**config.mk**
```make
export PLATFORM = ihp-sg13g2
export DESIGN_NAME = h_rng_sampler_flat
export DESIGN_NICKNAME = d
export VERILOG_FILES = /design/src/rtl/h_rng_sampler_if.sv /design/src/rtl/h_rng_sampler.sv /design/src/flat_wrapper.sv
export SDC_FILE = /design/constraint.sdc
export NUM_CORES = 1
export LEC_CHECK = 0
export BUFFER_PORTS_ARGS = -buffer_cell sg13g2_buf_2
export CORE_MARGIN = 24
export CORE_UTILIZATION = 52
export CTS_CLUSTER_SIZE = 8
export DETAILED_ROUTE_END_ITERATION = 16
export PLACE_DENSITY = 0.77
export SYNTH_ARGS = -nofsm -noshare
export SYNTH_HDL_FRONTEND = slang
export SYNTH_SLANG_ARGS = --single-unit
```
**constraint.sdc**
```tcl
create_clock -name clk -period 4.35 [get_ports clk]
set_input_delay 1.305 -clock clk [delete_from_list [all_inputs] [get_ports clk]]
set_output_delay 1.305 -clock clk [all_outputs]
set_load 0.01 [all_outputs]
```
**src/rtl/h_rng_sampler_if.sv**
```systemverilog
// rtl/h_rng_sampler_if.sv - PRNG fetch and RNG FIFO write signals of the h_rng_sampler
//
// Purpose: bundles the two handshakes of the sampler so the top can take one
// bus port. The sampler is the master: it requests raw words from the PRNG
// and writes packed candidate pairs into the RNG FIFO.
//
// Signals:
//   prng_req   master->slave  request a raw word; transfer on prng_req && prng_valid
//   prng_valid slave->master  raw word valid
//   prng_din   slave->master  raw random word
//   fifo_wr    master->slave  one-cycle write strobe
//   fifo_dout  master->slave  packed pair {.., c2 in lane 1, c1 in lane 0}
//   fifo_full  slave->master  FIFO full; no write is issued while high
interface h_rng_sampler_if #(
    parameter int RNG_DAT_W = 64
);
    logic                 prng_req;
    logic                 prng_valid;
    logic [RNG_DAT_W-1:0] prng_din;
    logic                 fifo_wr;
    logic [RNG_DAT_W-1:0] fifo_dout;
    logic                 fifo_full;

    modport master (
        output prng_req,
        input  prng_valid,
        input  prng_din,
        output fifo_wr,
        output fifo_dout,
        input  fifo_full
    );

    modport slave (
        input  prng_req,
        output prng_valid,
        output prng_din,
        input  fifo_wr,
        input  fifo_dout,
        output fifo_full
    );
endinterface

```
**src/rtl/h_rng_sampler.sv**
```systemverilog
// rtl/h_rng_sampler.sv - rejection sampler packing two distinct positions < r per RNG FIFO word
//
// Purpose: fetches raw RNG_DAT_W-bit words from the PRNG, takes the low
// H_DAT_W bits of each LANE_W-bit lane as a candidate, rejects candidates
// that are >= r or equal to the already held first candidate, and writes
// accepted pairs to the RNG FIFO as {.., c2 @ lane 1, c1 @ lane 0}.
//
// Ports:
//   clk        in   clock
//   rst_b      in   synchronous reset, active-low
//   rng_start  in   run enable; any nonzero value runs, 0 aborts to idle
//   bus        if   master side of h_rng_sampler_if (PRNG fetch + FIFO write)
//   rej_cnt    out  saturating count of rejected candidates since leaving idle
//
// All outputs come straight from flops.
module h_rng_sampler #(
    parameter int r         = 11027,
    parameter int RNG_DAT_W = 64,
    parameter int LANE_W    = 16,
    parameter int H_DAT_W   = 14
) (
    input  logic                   clk,
    input  logic                   rst_b,
    input  logic [1:0]             rng_start,
    h_rng_sampler_if.master        bus,
    output logic [15:0]            rej_cnt
);

    localparam int N_LANES = RNG_DAT_W / LANE_W;
    // Index runs 0..N_LANES; N_LANES means "every lane of this word used".
    localparam int LANE_IW = $clog2(N_LANES + 1);
    localparam int LANE_SW = (N_LANES > 1) ? $clog2(N_LANES) : 1;
    localparam int unsigned R_LIMIT = r;
    localparam logic [LANE_IW-1:0] LAST_LANE = LANE_IW'(N_LANES - 1);
    localparam logic [LANE_IW-1:0] END_LANE  = LANE_IW'(N_LANES);

    typedef enum logic [1:0] {
        S_IDLE,
        S_FETCH,
        S_SCAN,
        S_EMIT
    } state_t;

    state_t                           state_q, state_d;
    logic [LANE_IW-1:0]               idx_q, idx_d;
    // Only the candidate bits of each lane are kept; the upper lane bits never matter.
    logic [N_LANES-1:0][H_DAT_W-1:0]  cand_q, cand_d;
    logic                             slot_q, slot_d;
    logic [H_DAT_W-1:0]               c1_q, c1_d;
    logic                             prng_req_q, prng_req_d;
    logic                             fifo_wr_q, fifo_wr_d;
    logic [RNG_DAT_W-1:0]             fifo_dout_q, fifo_dout_d;
    logic [15:0]                      rej_cnt_q, rej_cnt_d;

    logic                             run;
    logic [H_DAT_W-1:0]               cand;
    logic                             cand_rej;
    logic                             to_emit;
    logic [15:0]                      rej_inc;
    logic [RNG_DAT_W-1:0]             packed_w;
    logic [N_LANES-1:0]               unused_lane_hi;

    assign run = |rng_start;

    // SCAN only ever runs with idx_q < N_LANES, so the narrowed select is safe.
    assign cand = cand_q[idx_q[LANE_SW-1:0]];

    assign cand_rej = (32'(cand) >= R_LIMIT) || (slot_q && (cand == c1_q));

    assign rej_inc = (rej_cnt_q == 16'hFFFF) ? rej_cnt_q : rej_cnt_q + 16'd1;

    always_comb begin
        packed_w                     = '0;
        packed_w[H_DAT_W-1:0]        = c1_q;
        packed_w[LANE_W +: H_DAT_W]  = cand;
    end

    genvar g;
    generate
        for (g = 0; g < N_LANES; g++) begin : g_lane_hi
            if (LANE_W > H_DAT_W) begin : g_hi
                assign unused_lane_hi[g] = ^bus.prng_din[g*LANE_W+H_DAT_W +: LANE_W-H_DAT_W];
            end else begin : g_no_hi
                assign unused_lane_hi[g] = 1'b0;
            end
        end
    endgenerate

    always_comb begin
        state_d     = state_q;
        idx_d       = idx_q;
        cand_d      = cand_q;
        slot_d      = slot_q;
        c1_d        = c1_q;
        prng_req_d  = prng_req_q;
        fifo_wr_d   = 1'b0;
        fifo_dout_d = fifo_dout_q;
        rej_cnt_d   = rej_cnt_q;
        to_emit     = 1'b0;

        if ((state_q != S_IDLE) && !run) begin
            // Abort: drop any half-built pair and the rest of the word; rej_cnt is kept.
            state_d    = S_IDLE;
            idx_d      = '0;
            slot_d     = 1'b0;
            prng_req_d = 1'b0;
        end else begin
            unique case (state_q)
                S_IDLE: begin
                    if (run) begin
                        state_d    = S_FETCH;
                        prng_req_d = 1'b1;
                        rej_cnt_d  = '0;
                    end
                end

                S_FETCH: begin
                    if (prng_req_q && bus.prng_valid) begin
                        for (int i = 0; i < N_LANES; i++) begin
                            cand_d[i] = bus.prng_din[i*LANE_W +: H_DAT_W];
                        end
                        prng_req_d = 1'b0;
                        idx_d      = '0;
                        state_d    = S_SCAN;
                    end
                end

                S_SCAN: begin
                    idx_d = idx_q + LANE_IW'(1);
                    if (cand_rej) begin
                        rej_cnt_d = rej_inc;
                    end else if (!slot_q) begin
                        c1_d   = cand;
                        slot_d = 1'b1;
                    end else begin
                        // The pair is packed now; the slot is free for the next pair.
                        to_emit     = 1'b1;
                        fifo_dout_d = packed_w;
                        fifo_wr_d   = !bus.fifo_full;
                        slot_d      = 1'b0;
                        state_d     = S_EMIT;
                    end
                    // A lone pending c1 survives into the next word.
                    if (!to_emit && (idx_q == LAST_LANE)) begin
                        state_d    = S_FETCH;
                        prng_req_d = 1'b1;
                    end
                end

                S_EMIT: begin
                    if (fifo_wr_q) begin
                        // The strobe is on the bus this cycle; move on.
                        if (idx_q == END_LANE) begin
                            state_d    = S_FETCH;
                            prng_req_d = 1'b1;
                        end else begin
                            state_d = S_SCAN;
                        end
                    end else begin
                        // Waiting on a full FIFO; fifo_dout holds the pair.
                        fifo_wr_d = !bus.fifo_full;
                    end
                end

                default: begin
                    state_d = S_IDLE;
                end
            endcase
        end
    end

    always_ff @(posedge clk) begin
        if (!rst_b) begin
            state_q     <= S_IDLE;
            idx_q       <= '0;
            cand_q      <= '0;
            slot_q      <= 1'b0;
            c1_q        <= '0;
            prng_req_q  <= 1'b0;
            fifo_wr_q   <= 1'b0;
            fifo_dout_q <= '0;
            rej_cnt_q   <= '0;
        end else begin
            state_q     <= state_d;
            idx_q       <= idx_d;
            cand_q      <= cand_d;
            slot_q      <= slot_d;
            c1_q        <= c1_d;
            prng_req_q  <= prng_req_d;
            fifo_wr_q   <= fifo_wr_d;
            fifo_dout_q <= fifo_dout_d;
            rej_cnt_q   <= rej_cnt_d;
        end
    end

    assign bus.prng_req  = prng_req_q;
    assign bus.fifo_wr   = fifo_wr_q;
    assign bus.fifo_dout = fifo_dout_q;
    assign rej_cnt       = rej_cnt_q;

endmodule

```
**src/flat_wrapper.sv**
```systemverilog
// flat-port wrapper written by rule: the top's interface ports become plain ports
module h_rng_sampler_flat 
#(
    parameter int r         = 11027,
    parameter int RNG_DAT_W = 64,
    parameter int LANE_W    = 16,
    parameter int H_DAT_W   = 14
)
  (clk, rst_b, rng_start, rej_cnt, bus_prng_req, bus_prng_valid, bus_prng_din, bus_fifo_wr, bus_fifo_dout, bus_fifo_full);
  h_rng_sampler_if #(.RNG_DAT_W(RNG_DAT_W)) bus_i ();
  input  logic clk;
  input  logic rst_b;
  input  logic [1:0] rng_start;
  output logic [15:0] rej_cnt;
  output wire logic [$bits(bus_i.prng_req)-1:0] bus_prng_req;
  input wire logic [$bits(bus_i.prng_valid)-1:0] bus_prng_valid;
  input wire logic [$bits(bus_i.prng_din)-1:0] bus_prng_din;
  output wire logic [$bits(bus_i.fifo_wr)-1:0] bus_fifo_wr;
  output wire logic [$bits(bus_i.fifo_dout)-1:0] bus_fifo_dout;
  input wire logic [$bits(bus_i.fifo_full)-1:0] bus_fifo_full;
  assign bus_prng_req = bus_i.prng_req;
  assign bus_i.prng_valid = bus_prng_valid;
  assign bus_i.prng_din = bus_prng_din;
  assign bus_fifo_wr = bus_i.fifo_wr;
  assign bus_fifo_dout = bus_i.fifo_dout;
  assign bus_i.fifo_full = bus_fifo_full;
  h_rng_sampler #(.r(r), .RNG_DAT_W(RNG_DAT_W), .LANE_W(LANE_W), .H_DAT_W(H_DAT_W)) u_core (.clk(clk), .rst_b(rst_b), .rng_start(rng_start), .bus(bus_i), .rej_cnt(rej_cnt));
endmodule
```
==> impl_metrics.yaml, run 1 <==
floorplan:
  ios: 152
  start_util_pct: 53.33
  dieArea_sq_mm: 0.04113
  dieHeight_um: 202.8
  die_x_um: 202.8
  tap_cells: 0
  core_area_sq_mm: 0.02337
  fp-row-count: 40
detailed_routing:
  post_drt_wl_per_cell_um: 24.61
  viasPerCell: 5.402
  drt-initial-drc-count: 299
  drc: 0
  wl_um: 25620
  via_count: 5624
  first_pass_iters: 4
  drtAntennaViolNets: 0
timing:
  worstMarginPinSlew_ns: 0.5365
  min_period_ns: 2.776
  relSlewSlack_pct: 78.60
  setup_viol: 0
  fin_crit_sh_pct: 63.82
  drv_fanout: 1
  fin_worst_skew_ns: 0.003188
  max_freq_mhz: 360.2
  hold_violations: 0
  tns_ns: 0
  finalWorstSetupSlack_ns: 1.574
  rsz0062_at_grt: "false"
  report.final.slew_viol_count: 0
synth:
  synth_area_leaders: "dfrbpq_1 48%, mux2_1 9.2%, a21oi_1 6.4%"
  avgSynthCellArea_sq_um: 16.60
  netlist_area_sq_mm: 0.01246
  synth_top_cell_area_share_pct: 47.96
  synth_seq_area_share_pct: 47.96
  synth_ff_type: "dfrbpq_1"
  ys_warn_count: 1
  synth_top_area_cell: "dfrbpq_1"
  ys_ff_latch: 122
  syn_inst: 751
  synth_cell_types: 36
pwr:
  p_per_area_mw_per_mm2: 206.7
  cellLeakagePower_nw: 575.0
  peakVddDrop_mv: 6.590
  total_power_mw: 3.239
finish:
  nets: 1107
  layout-drive-gt1-share_pct: 15.75
  syn2layout_area_growth_pct: 25.74
  multi_input_area_sq_mm: 0.005461
  seq_area_sq_mm: 0.005977
  postLayoutCoreUtil_pct: 67.06
  n_fill_cell: 1157
  antennaDiodeCount: 0
status:
  violations: "max-fanout violations"
  status: "complete, but fails checks"
hold_path:
  hold_class: "flop to flop"
  min_path_cells: 2
  min_from: "u_core.bus.fifo_dout[13]"
  holdPathEnd: "u_core.bus.fifo_dout[13]"
worst_setup_path:
  rr_worst_depth: 12
  worstReg2RegStart: "u_core.idx_q[0]"
  cp.arrival_ns: 3.00
  r2r_slack_ns: 1.57
  crit_path_end_kind: "flop"
  startpoint_type: "flop"
  cp_max_fo: 8
  r2r_end: "u_core.bus.fifo_dout[9]"
  worstPathRequired_ns: 4.57
  setup.worst_path.class: "flop to flop"
clock_tree:
  cts_resized: 0
  cts_setup_buffers: 0
  cts_tree: "done"
  hold_buffers: 0
  clk_latency_ns: 0.36
  clock-sinks: 122
  cts_buffer_depth: 3
  clkTransAtPathRegs_ns: 0.02
  cts_made_buffers: 49
  cts-root-buf: "buf_8"
  cts_max_level: 5
placement:
  dp_hpwl_um: 20320
  io_buffers: 107
  gp_congestion: 0.5240
  pre_cts_ws_ns: 1.438
global_routing:
  grt_use_metal3_pct: 13.28
  grt_pass1_wl_um: 39230
  grt_usage_pct: 8.208
  overflow: 0
  antenna_found_initial: 0
  metal2_usage_pct: 20.09
  grt_max_degree: 17
  top_usage_layer: "Metal2"
  grt_use_metal4_pct: 0.2121
  grt_pass1_vias: 5934
job:
  maxCapViolations: 0
==> cells by family after synthesis <==
logic type / share of synthesized area, %
buf+inv: 8.109
other cells: 0.1165
simple gates: 17.19
xor+xnor: 1.048
mux: 11.01
flops: 47.96
compound gates: 14.57
==> sequential cells by signal, indices dropped and copies added, names as in the netlist <==
name	cells
u_core.cand_q	56
u_core.bus.fifo_dout	28
u_core.bus.prng_req	1
u_core.slot_q	1
u_core.idx_q	3
u_core.state_q	2
u_core.c1_q	14
u_core.bus.fifo_wr	1
u_core.rej_cnt	16
==> where the power goes <==
| group | switching (mW) | internal (mW) |
|---|---|---|
| Sequential | 0.00872 | 1.54 |
| Clock | 0.426 | 1.09 |
| Combinational | 0.102 | 0.0669 |
==> metrics by stage <==
step                cells  area, sq um  hold slack (ns)
floorplan             907        13600           0.2847
global placement      986        14130           0.2868
detailed placement    986        14130           0.2899
CTS                  1041        15670           0.2966
global route         1041        15670           0.3133
finish               1041        15670           0.2974
==> layer usage <==
layer | share of wire [%] | wire [um]
Metal5 | 0 | 0
Metal4 | 2.4 | 611
Metal3 | 45 | 11530
Metal2 | 53 | 13480
==> Yosys cell counts, types with 2 or more instances <==
cell      number
buf_1         76
mux2_1        63
dfrbpq_1     122
or2_1         17
a21o_1        13
nand2_1       97
nand3_1       15
buf_2          5
nand3b_1       5
xor2_1         2
nand2b_1       9
buf_16         2
a221oi_1       3
xnor2_1        7
buf_4          4
mux4_1         6
nor2_1        26
a21oi_1       88
nor4_2         4
o21ai_1       82
nor3_1         5
inv_1         17
nand4_1        8
and3_1         2
and4_1         2
or3_1          8
buf_8          7
nor2b_1        5
and2_1        39
a22oi_1        6
==> cell usage in the layout, fill, tap and decap left out <==
master,n
a21oi_1,88
or3_1,8
dfrbpq_1,122
or2_1,17
xnor2_1,7
nand3b_1,5
and3_1,2
a22oi_1,6
nor3_1,5
o21ai_1,82
and4_1,2
a21o_1,13
nand2b_1,9
tielo,36
xor2_1,2
and2_1,39
nor4_2,4
nor2b_1,5
buf_8,33
mux4_1,6
buf_16,16
buf_2,107
buf_1,66
nand4_1,8
nor3_2,1
mux2_1,63
nor2_1,26
nand3_1,15
inv_2,1
nand2_2,1
and3_2,1
nand2_1,97
tiehi,122
inv_1,23
a221oi_1,3
==> worst max-delay path by stage <==
stage | to | cells after the start | start
finish | u_core.bus.fifo_dout[9] | 12 | u_core.idx_q[0]
global route | u_core.bus.fifo_dout[9] | 12 | u_core.idx_q[0]
global placement | u_core.cand_q[3] | 10 | rng_start[0]
detailed placement | u_core.cand_q[31] | 10 | rng_start[0]
CTS | u_core.bus.fifo_dout[9] | 12 | u_core.idx_q[0]
floorplan | u_core.rej_cnt[15] | 7 | rng_start[0]
==> cell type report <==
class	count	share of cell area, %
Clock buffer	49	9.598
Clock inverter	6	0.2084
Inverter	18	0.6368
Multi-Input combinational cell	515	34.85
Sequential cell	122	38.14
Tie cell	158	7.317
Timing Repair Buffer	173	9.251
==> worst max-delay path: stages (launching register included) <==
cell and delay [ns]:
dfrbpq_1 0.29, buf_1 0.29, buf_1 0.24, mux4_1 0.32
or2_1 0.13, nor4_2 0.13, a221oi_1 0.19, nor4_2 0.13
o21ai_1 0.30, buf_1 0.23, buf_1 0.15, or2_1 0.13
a21oi_1 0.09
Note: power is estimated with default switching activity, not from simulation.
==> run 2, diff against run 1 <==
clock period = 2.7 ns   (was 4.35 ns; I/O delays follow)
==> run 2 against run 1 <==
Against the previous run:
- the run still ends with max-fanout violations unresolved
- final cell count increased by 0.67%
- worst setup slack got worse by 1.1 ns
- clock power increased by 61%
- clock skew increased by 0.014 ns
- largest power group unchanged
- worst hold slack got worse by 0.0024 ns
- critical path depth decreased by 2
- total power increased by 61%
- die area unchanged
- fmax increased by 24%
==> impl_metrics.yaml, run 2 (synthesis gave the netlist of run 1 again) <==
floorplan:
  ios: 152
  die_x_um: 202.8
  core_area_sq_mm: 0.02337
  dieHeight_um: 202.8
  dieArea_sq_mm: 0.04113
  start_util_pct: 53.33
  fp-row-count: 40
  tap_cells: 0
status:
  status: "complete, but fails checks"
  violations: "max-fanout violations"
timing:
  max_freq_mhz: 445.7
  worstMarginPinSlew_ns: 0.3472
  setup_viol: 0
  relSlewSlack_pct: 86.15
  drv_fanout: 1
  fin_crit_sh_pct: 83.10
  report.final.slew_viol_count: 0
  fin_worst_skew_ns: 0.01756
  min_period_ns: 2.244
  hold_violations: 0
  rsz0062_at_grt: "false"
  tns_ns: 0
finish:
  largest_reg_flops: 56
  nets: 1114
  syn2layout_area_growth_pct: 26.67
  final_area_sq_mm: 0.01579
  most-common-layout-cells: "122 x dfrbpq_1, 122 x tiehi, 112 x buf_2"
  antennaDiodeCount: 0
  layout-drive-gt1-share_pct: 16.51
  regMostFlops: "u_core.cand_q"
  finalNonFillerCells: 1048
worst_setup_path:
  startpoint_type: "flop"
  cp_max_fo: 8
  crit_path_end_kind: "flop"
  worstPathRequired_ns: 2.95
  worstReg2RegStart: "u_core.idx_q[0]"
  crit_start: "u_core.idx_q[0]"
  cp.arrival_ns: 2.49
  setup.worst_path.class: "flop to flop"
job:
  maxCapViolations: 0
global_routing:
  grt_pass1_wl_um: 39640
  grt_usage_pct: 8.315
  overflow: 0
  antenna_found_initial: 0
  grt_pass1_vias: 5864
  grt_max_degree: 17
detailed_routing:
  viasPerCell: 5.399
  drt-initial-drc-count: 341
  drtAntennaViolNets: 0
  wl_um: 25880
  via_count: 5658
  post_drt_wl_per_cell_um: 24.69
  drc: 0
  first_pass_iters: 4
hold_path:
  hold_class: "flop to flop"
  min_from: "u_core.bus.fifo_dout[13]"
clock_tree:
  cts_made_buffers: 49
  cts_max_level: 5
  cts-root-buf: "buf_8"
  clk_latency_ns: 0.37
  clock-sinks: 122
  cts_setup_buffers: 0
  cts_buffer_depth: 3
  hold_buffers: 0
  cts_tree: "done"
  cts_resized: 0
  clkTransAtPathRegs_ns: 0.03
placement:
  dp.cells: 993
  gp_congestion: 0.5315
  io_buffers: 107
  placed_area_sq_mm: 0.01425
  dp_hpwl_um: 20290
pwr:
  peakVddDrop_mv: 7.277
  cellLeakagePower_nw: 567.9
  p_per_area_mw_per_mm2: 331.2
-- run 2: changes by cell type in the layout (fill, tap and decap cells not counted) --
cell / previous run / this run
buf_8: 33 / 36
buf_2: 107 / 112
buf_4: 0 / 1
buf_1: 66 / 64
-- run 2: per-layer routing --
metal   routed length (um)  vias up  GRT usage, %
Metal2               13570     2444         20.71
Metal4                 746        4             0
Metal3               11540      128         13.33
Metal1                   -     3082             -
Metal5                  18        -             0
-- run 2: stage by stage --
step	total power, mW	utilization, %	hold slack [ns]	setup WS, ns
6_report	5.228	67.55	0.2950	0.4562
4_1_cts	5.242	67.55	0.2973	0.4271
2_1_floorplan	2.723	-	0.2847	0.8537
3_3_place_gp	2.782	60.98	0.2863	0.4677
3_5_place_dp	2.787	60.98	0.2909	0.4453
5_1_grt	5.379	67.55	0.3149	0.2807
-- run 2: worst max-delay path: stages, from the launching register on --
cell and delay, ns:
dfrbpq_1 0.37, mux4_1 0.38, xnor2_1 0.12, nand4_1 0.16, nor4_2 0.21, nand2_2 0.09, o21ai_1 0.30, buf_8 0.18
buf_8 0.09, mux2_1 0.15, and2_1 0.07
-- run 2: path summary, 6_finish.rpt --
check,to,slack [ns],cells past startpoint
worst min-delay path,u_core.bus.fifo_dout[13],0.29,2
worst min register to register,u_core.bus.fifo_dout[13],0.29,2
worst max-delay path,u_core.bus.fifo_dout[1],0.46,10
worst max register to register,u_core.bus.fifo_dout[1],0.46,10
-- run 2: layout make-up --
type | count | area, sq um
timing repair buffer | 180 | 1566
fill | 1158 | 7582
sequential | 122 | 5977
clock inverter | 6 | 32.66
clock buffer | 49 | 1504
inverter | 18 | 99.79
tie | 158 | 1147
multi-input combinational | 515 | 5461
-- run 2: power breakdown --
group	switching, mW	internal [mW]
clock	0.689	1.76
sequential	0.0154	2.49
combinational	0.166	0.111
total	0.871	4.36
==> run 3, diff against run 2 <==
ABC_AREA = 1   (was not set)
clock period = 2.3 ns   (was 2.7 ns; I/O delays follow)
==> run 3 against run 2 <==
Against the previous run:
- the run still ends with max-fanout violations unresolved
- largest cell class unchanged
- global-route usage up 0.38 points
- count of clock-buffer cells in the layout did not move
- register-to-register slack worse by 0.29 ns
- first-iteration DRC count increased by 0.59%
- combinational power grew to 4.7 times the previous value
- critical path type unchanged
- highest routed layer is now Metal4
- fmax grew 5.3%
==> impl_metrics.yaml, run 3 <==
worst_setup_path:
  crit_slowest_cell: "dfrbpq_2"
  crit_path_end_kind: "flop"
  critPathTopFamily: "simple AND/OR/NAND/NOR gates"
  cp.arrival_ns: 2.37
  slowest_delay_ns: 0.23
  cp_max_fo: 8
  setup.worst_path.class: "flop to flop"
  r2r_end: "u_core.bus.fifo_dout[25]"
  worstPathRequired_ns: 2.54
  rr_worst_depth: 23
  worstPathCellList: "buf_2, inv_4, nand2_2, buf_1, nor2_1, nor2_1, nand2_2, nand2_1, nand2_1, nand2_1, nand2_2, nand2_2, nand2_2, nand2_2, nand2_1, nand2_1, nand3_1, nor2_2, buf_8, buf_2, buf_1, a21oi_1, nor2_1"
  r2r_slack_ns: 0.17
  startpoint_type: "flop"
  cp_common_cell: "nand2_2"
  worstReg2RegStart: "u_core.idx_q[1]"
  critPathBufInv: 6
timing:
  hold_violations: 0
  worstMarginPinSlew_ns: 0.3290
  fin_worst_skew_ns: 0.007939
  min_period_ns: 2.131
  finalWorstSetupSlack_ns: 0.1694
  fin_crit_sh_pct: 92.63
  max_freq_mhz: 469.4
  drv_fanout: 1
  relSlewSlack_pct: 86.88
  report.final.slew_viol_count: 0
  setup_viol: 0
detailed_routing:
  viasPerCell: 5.171
  dr_wl_metal3_um: 11820
  drtAntennaViolNets: 0
  first_pass_iters: 4
  drt-metal2-wl_um: 14020
  drc: 0
  drt-initial-drc-count: 343
  route.metal4.wl_um: 775
  via_count: 6231
  maxUsedRoutingLayer: "Metal4"
  post_drt_wl_per_cell_um: 22.09
  wl_um: 26620
synth:
  synth-simple-area-share_pct: 24.77
  netlist_area_sq_mm: 0.01237
  ys_ff_latch: 122
  syn_inst: 876
  avgSynthCellArea_sq_um: 14.12
  ys_warn_count: 1
  synth_area_leaders: "dfrbpq_1 48%, a21oi_1 6.7%, nor2_1 6.6%"
  yosysMostFrequentCell: "dfrbpq_1"
  synth_cell_types: 30
  synth_xor_area_share_pct: 0.5867
  synth_ff_type: "dfrbpq_1"
  synth_comb_area_leader: "simple AND/OR/NAND/NOR gates"
  synth_compound_area_share_pct: 14.17
  ys_top_cells_by_count: "122 x dfrbpq_1, 113 x nor2_1, 110 x inv_1"
  muxShareOfSynthArea_pct: 0
  synth_seq_area_share_pct: 48.31
  synth_top_cell_area_share_pct: 48.31
  synth_top_area_cell: "dfrbpq_1"
pwr:
  cellLeakagePower_nw: 549.8
  peakVddDrop_mv: 16.28
  p_per_area_mw_per_mm2: 477.2
floorplan:
  dieHeight_um: 202.2
  ios: 152
  tap_cells: 0
  dieArea_sq_mm: 0.04090
  fp-row-count: 40
  die_x_um: 202.2
  start_util_pct: 53.10
  core_area_sq_mm: 0.02330
hold_path:
  min_from: "u_core.bus.fifo_dout[17]"
  holdPathEnd: "u_core.bus.fifo_dout[17]"
  hold_class: "flop to flop"
  min_path_cells: 2
placement:
  io_buffers: 107
  gp_congestion: 0.5396
  dp.cells: 1142
  dp_hpwl_um: 20860
  pre_cts_ws_ns: 0.07239
global_routing:
  grt_pass1_wl_um: 41490
  antenna_found_initial: 0
  grt_max_degree: 17
  grt_usage_pct: 8.696
  overflow: 0
  grt_pass1_vias: 6281
clock_tree:
  cts_made_buffers: 49
  clkTransAtPathRegs_ns: 0.02
  cts-root-buf: "buf_8"
  cts_max_level: 5
  cts_buffer_depth: 3
  hold_buffers: 0
  clock-sinks: 122
  clk_latency_ns: 0.37
  cts_tree: "done"
job:
  maxCapViolations: 0
finish:
  largest_reg_flops: 56
  regMostFlops: "u_core.cand_q"
  finalNonFillerCells: 1205
  layout-drive-gt1-share_pct: 20.08
  antennaDiodeCount: 0
  most-common-layout-cells: "122 x tiehi, 120 x dfrbpq_1, 118 x buf_2"
  nets: 1271
  layout_commonest_cell: "tiehi"
  syn2layout_area_growth_pct: 29.22
status:
  status: "complete, but fails checks"
  violations: "max-fanout violations"
[run 3: where the power goes]
group / internal [mW] / switching, mW / total (mW)
Combinational: 0.486 / 0.813 / 1.30
Clock: 2.06 / 0.830 / 2.89
Sequential: 3.29 / 0.144 / 3.43
[run 3: how the worst max path moves through the flow]
stage,end,slack [ns],cells after the start,startpoint
6_report,u_core.bus.fifo_dout[25],0.17,23,u_core.idx_q[1]
2_1_floorplan,u_core.bus.fifo_dout[10],0.61,21,u_core.idx_q[0]
4_1_cts,u_core.bus.fifo_dout[2],0.04,20,u_core.idx_q[0]
3_3_place_gp,u_core.bus.fifo_dout[19],0.13,21,u_core.idx_q[1]
3_5_place_dp,u_core.bus.fifo_dout[2],0.07,21,u_core.idx_q[1]
5_1_grt,u_core.bus.fifo_dout[25],-0.02,23,u_core.idx_q[1]
[run 3: repair_timing]
action,CTS,global route
hold endpoints to repair,0,0
gates resized for setup,0,4
setup endpoints to repair,0,53
setup buffers,0,8
[run 3: per-stage QoR]
stage | power [mW] | hold slack (ns) | TNS, ns | util (%) | cell area, sq um
after global placement | 4.654 | 0.2707 | 0 | 61.60 | 14350
after CTS | 7.603 | 0.2805 | 0 | 68.20 | 15890
after floorplan | 4.360 | 0.2639 | 0 | - | 13500
final | 7.628 | 0.2796 | 0 | 68.61 | 15980
after detailed placement | 4.692 | 0.2737 | 0 | 61.60 | 14350
after global routing | 7.947 | 0.2959 | -0.03999 | 68.61 | 15980
[run 3: worst reg2reg max path, stage by stage (launching register included)]
cell and delay, ns:
dfrbpq_2 0.23, buf_2 0.12, inv_4 0.03, nand2_2 0.05, buf_1 0.09, nor2_1 0.04
nor2_1 0.10, nand2_2 0.11, nand2_1 0.06, nand2_1 0.07, nand2_1 0.06, nand2_2 0.05
nand2_2 0.03, nand2_2 0.04, nand2_2 0.04, nand2_1 0.05, nand2_1 0.07, nand3_1 0.16
nor2_2 0.11, buf_8 0.10, buf_2 0.11, buf_1 0.14, a21oi_1 0.09, nor2_1 0.07
[run 3: logic make-up (layout without fill, tap and decap cells)]
logic type,count (synthesis),in the layout
AND/OR/NAND/NOR,363,363
buffers and inverters,201,374
AO/OA/AOI/OAI,183,183
flip-flops,122,122
XOR/XNOR,5,5
other,2,158
[run 3: routing by layer]
layer,global-route usage [%],vias to the layer above
Metal1,-,3381
Metal2,21.73,2722
Metal3,13.89,128
Metal4,0.01064,0
Metal5,0,-
[run 3: layout make-up]
type,instances,area [sq um]
tie cells,158,1147
flip-flops and latches,122,5980
clock buffers,49,1504
fillers,1184,7312
repair buffers,204,1774
inverters,115,656.8
clock inverters,6,32.66
multi-input cells,551,4890
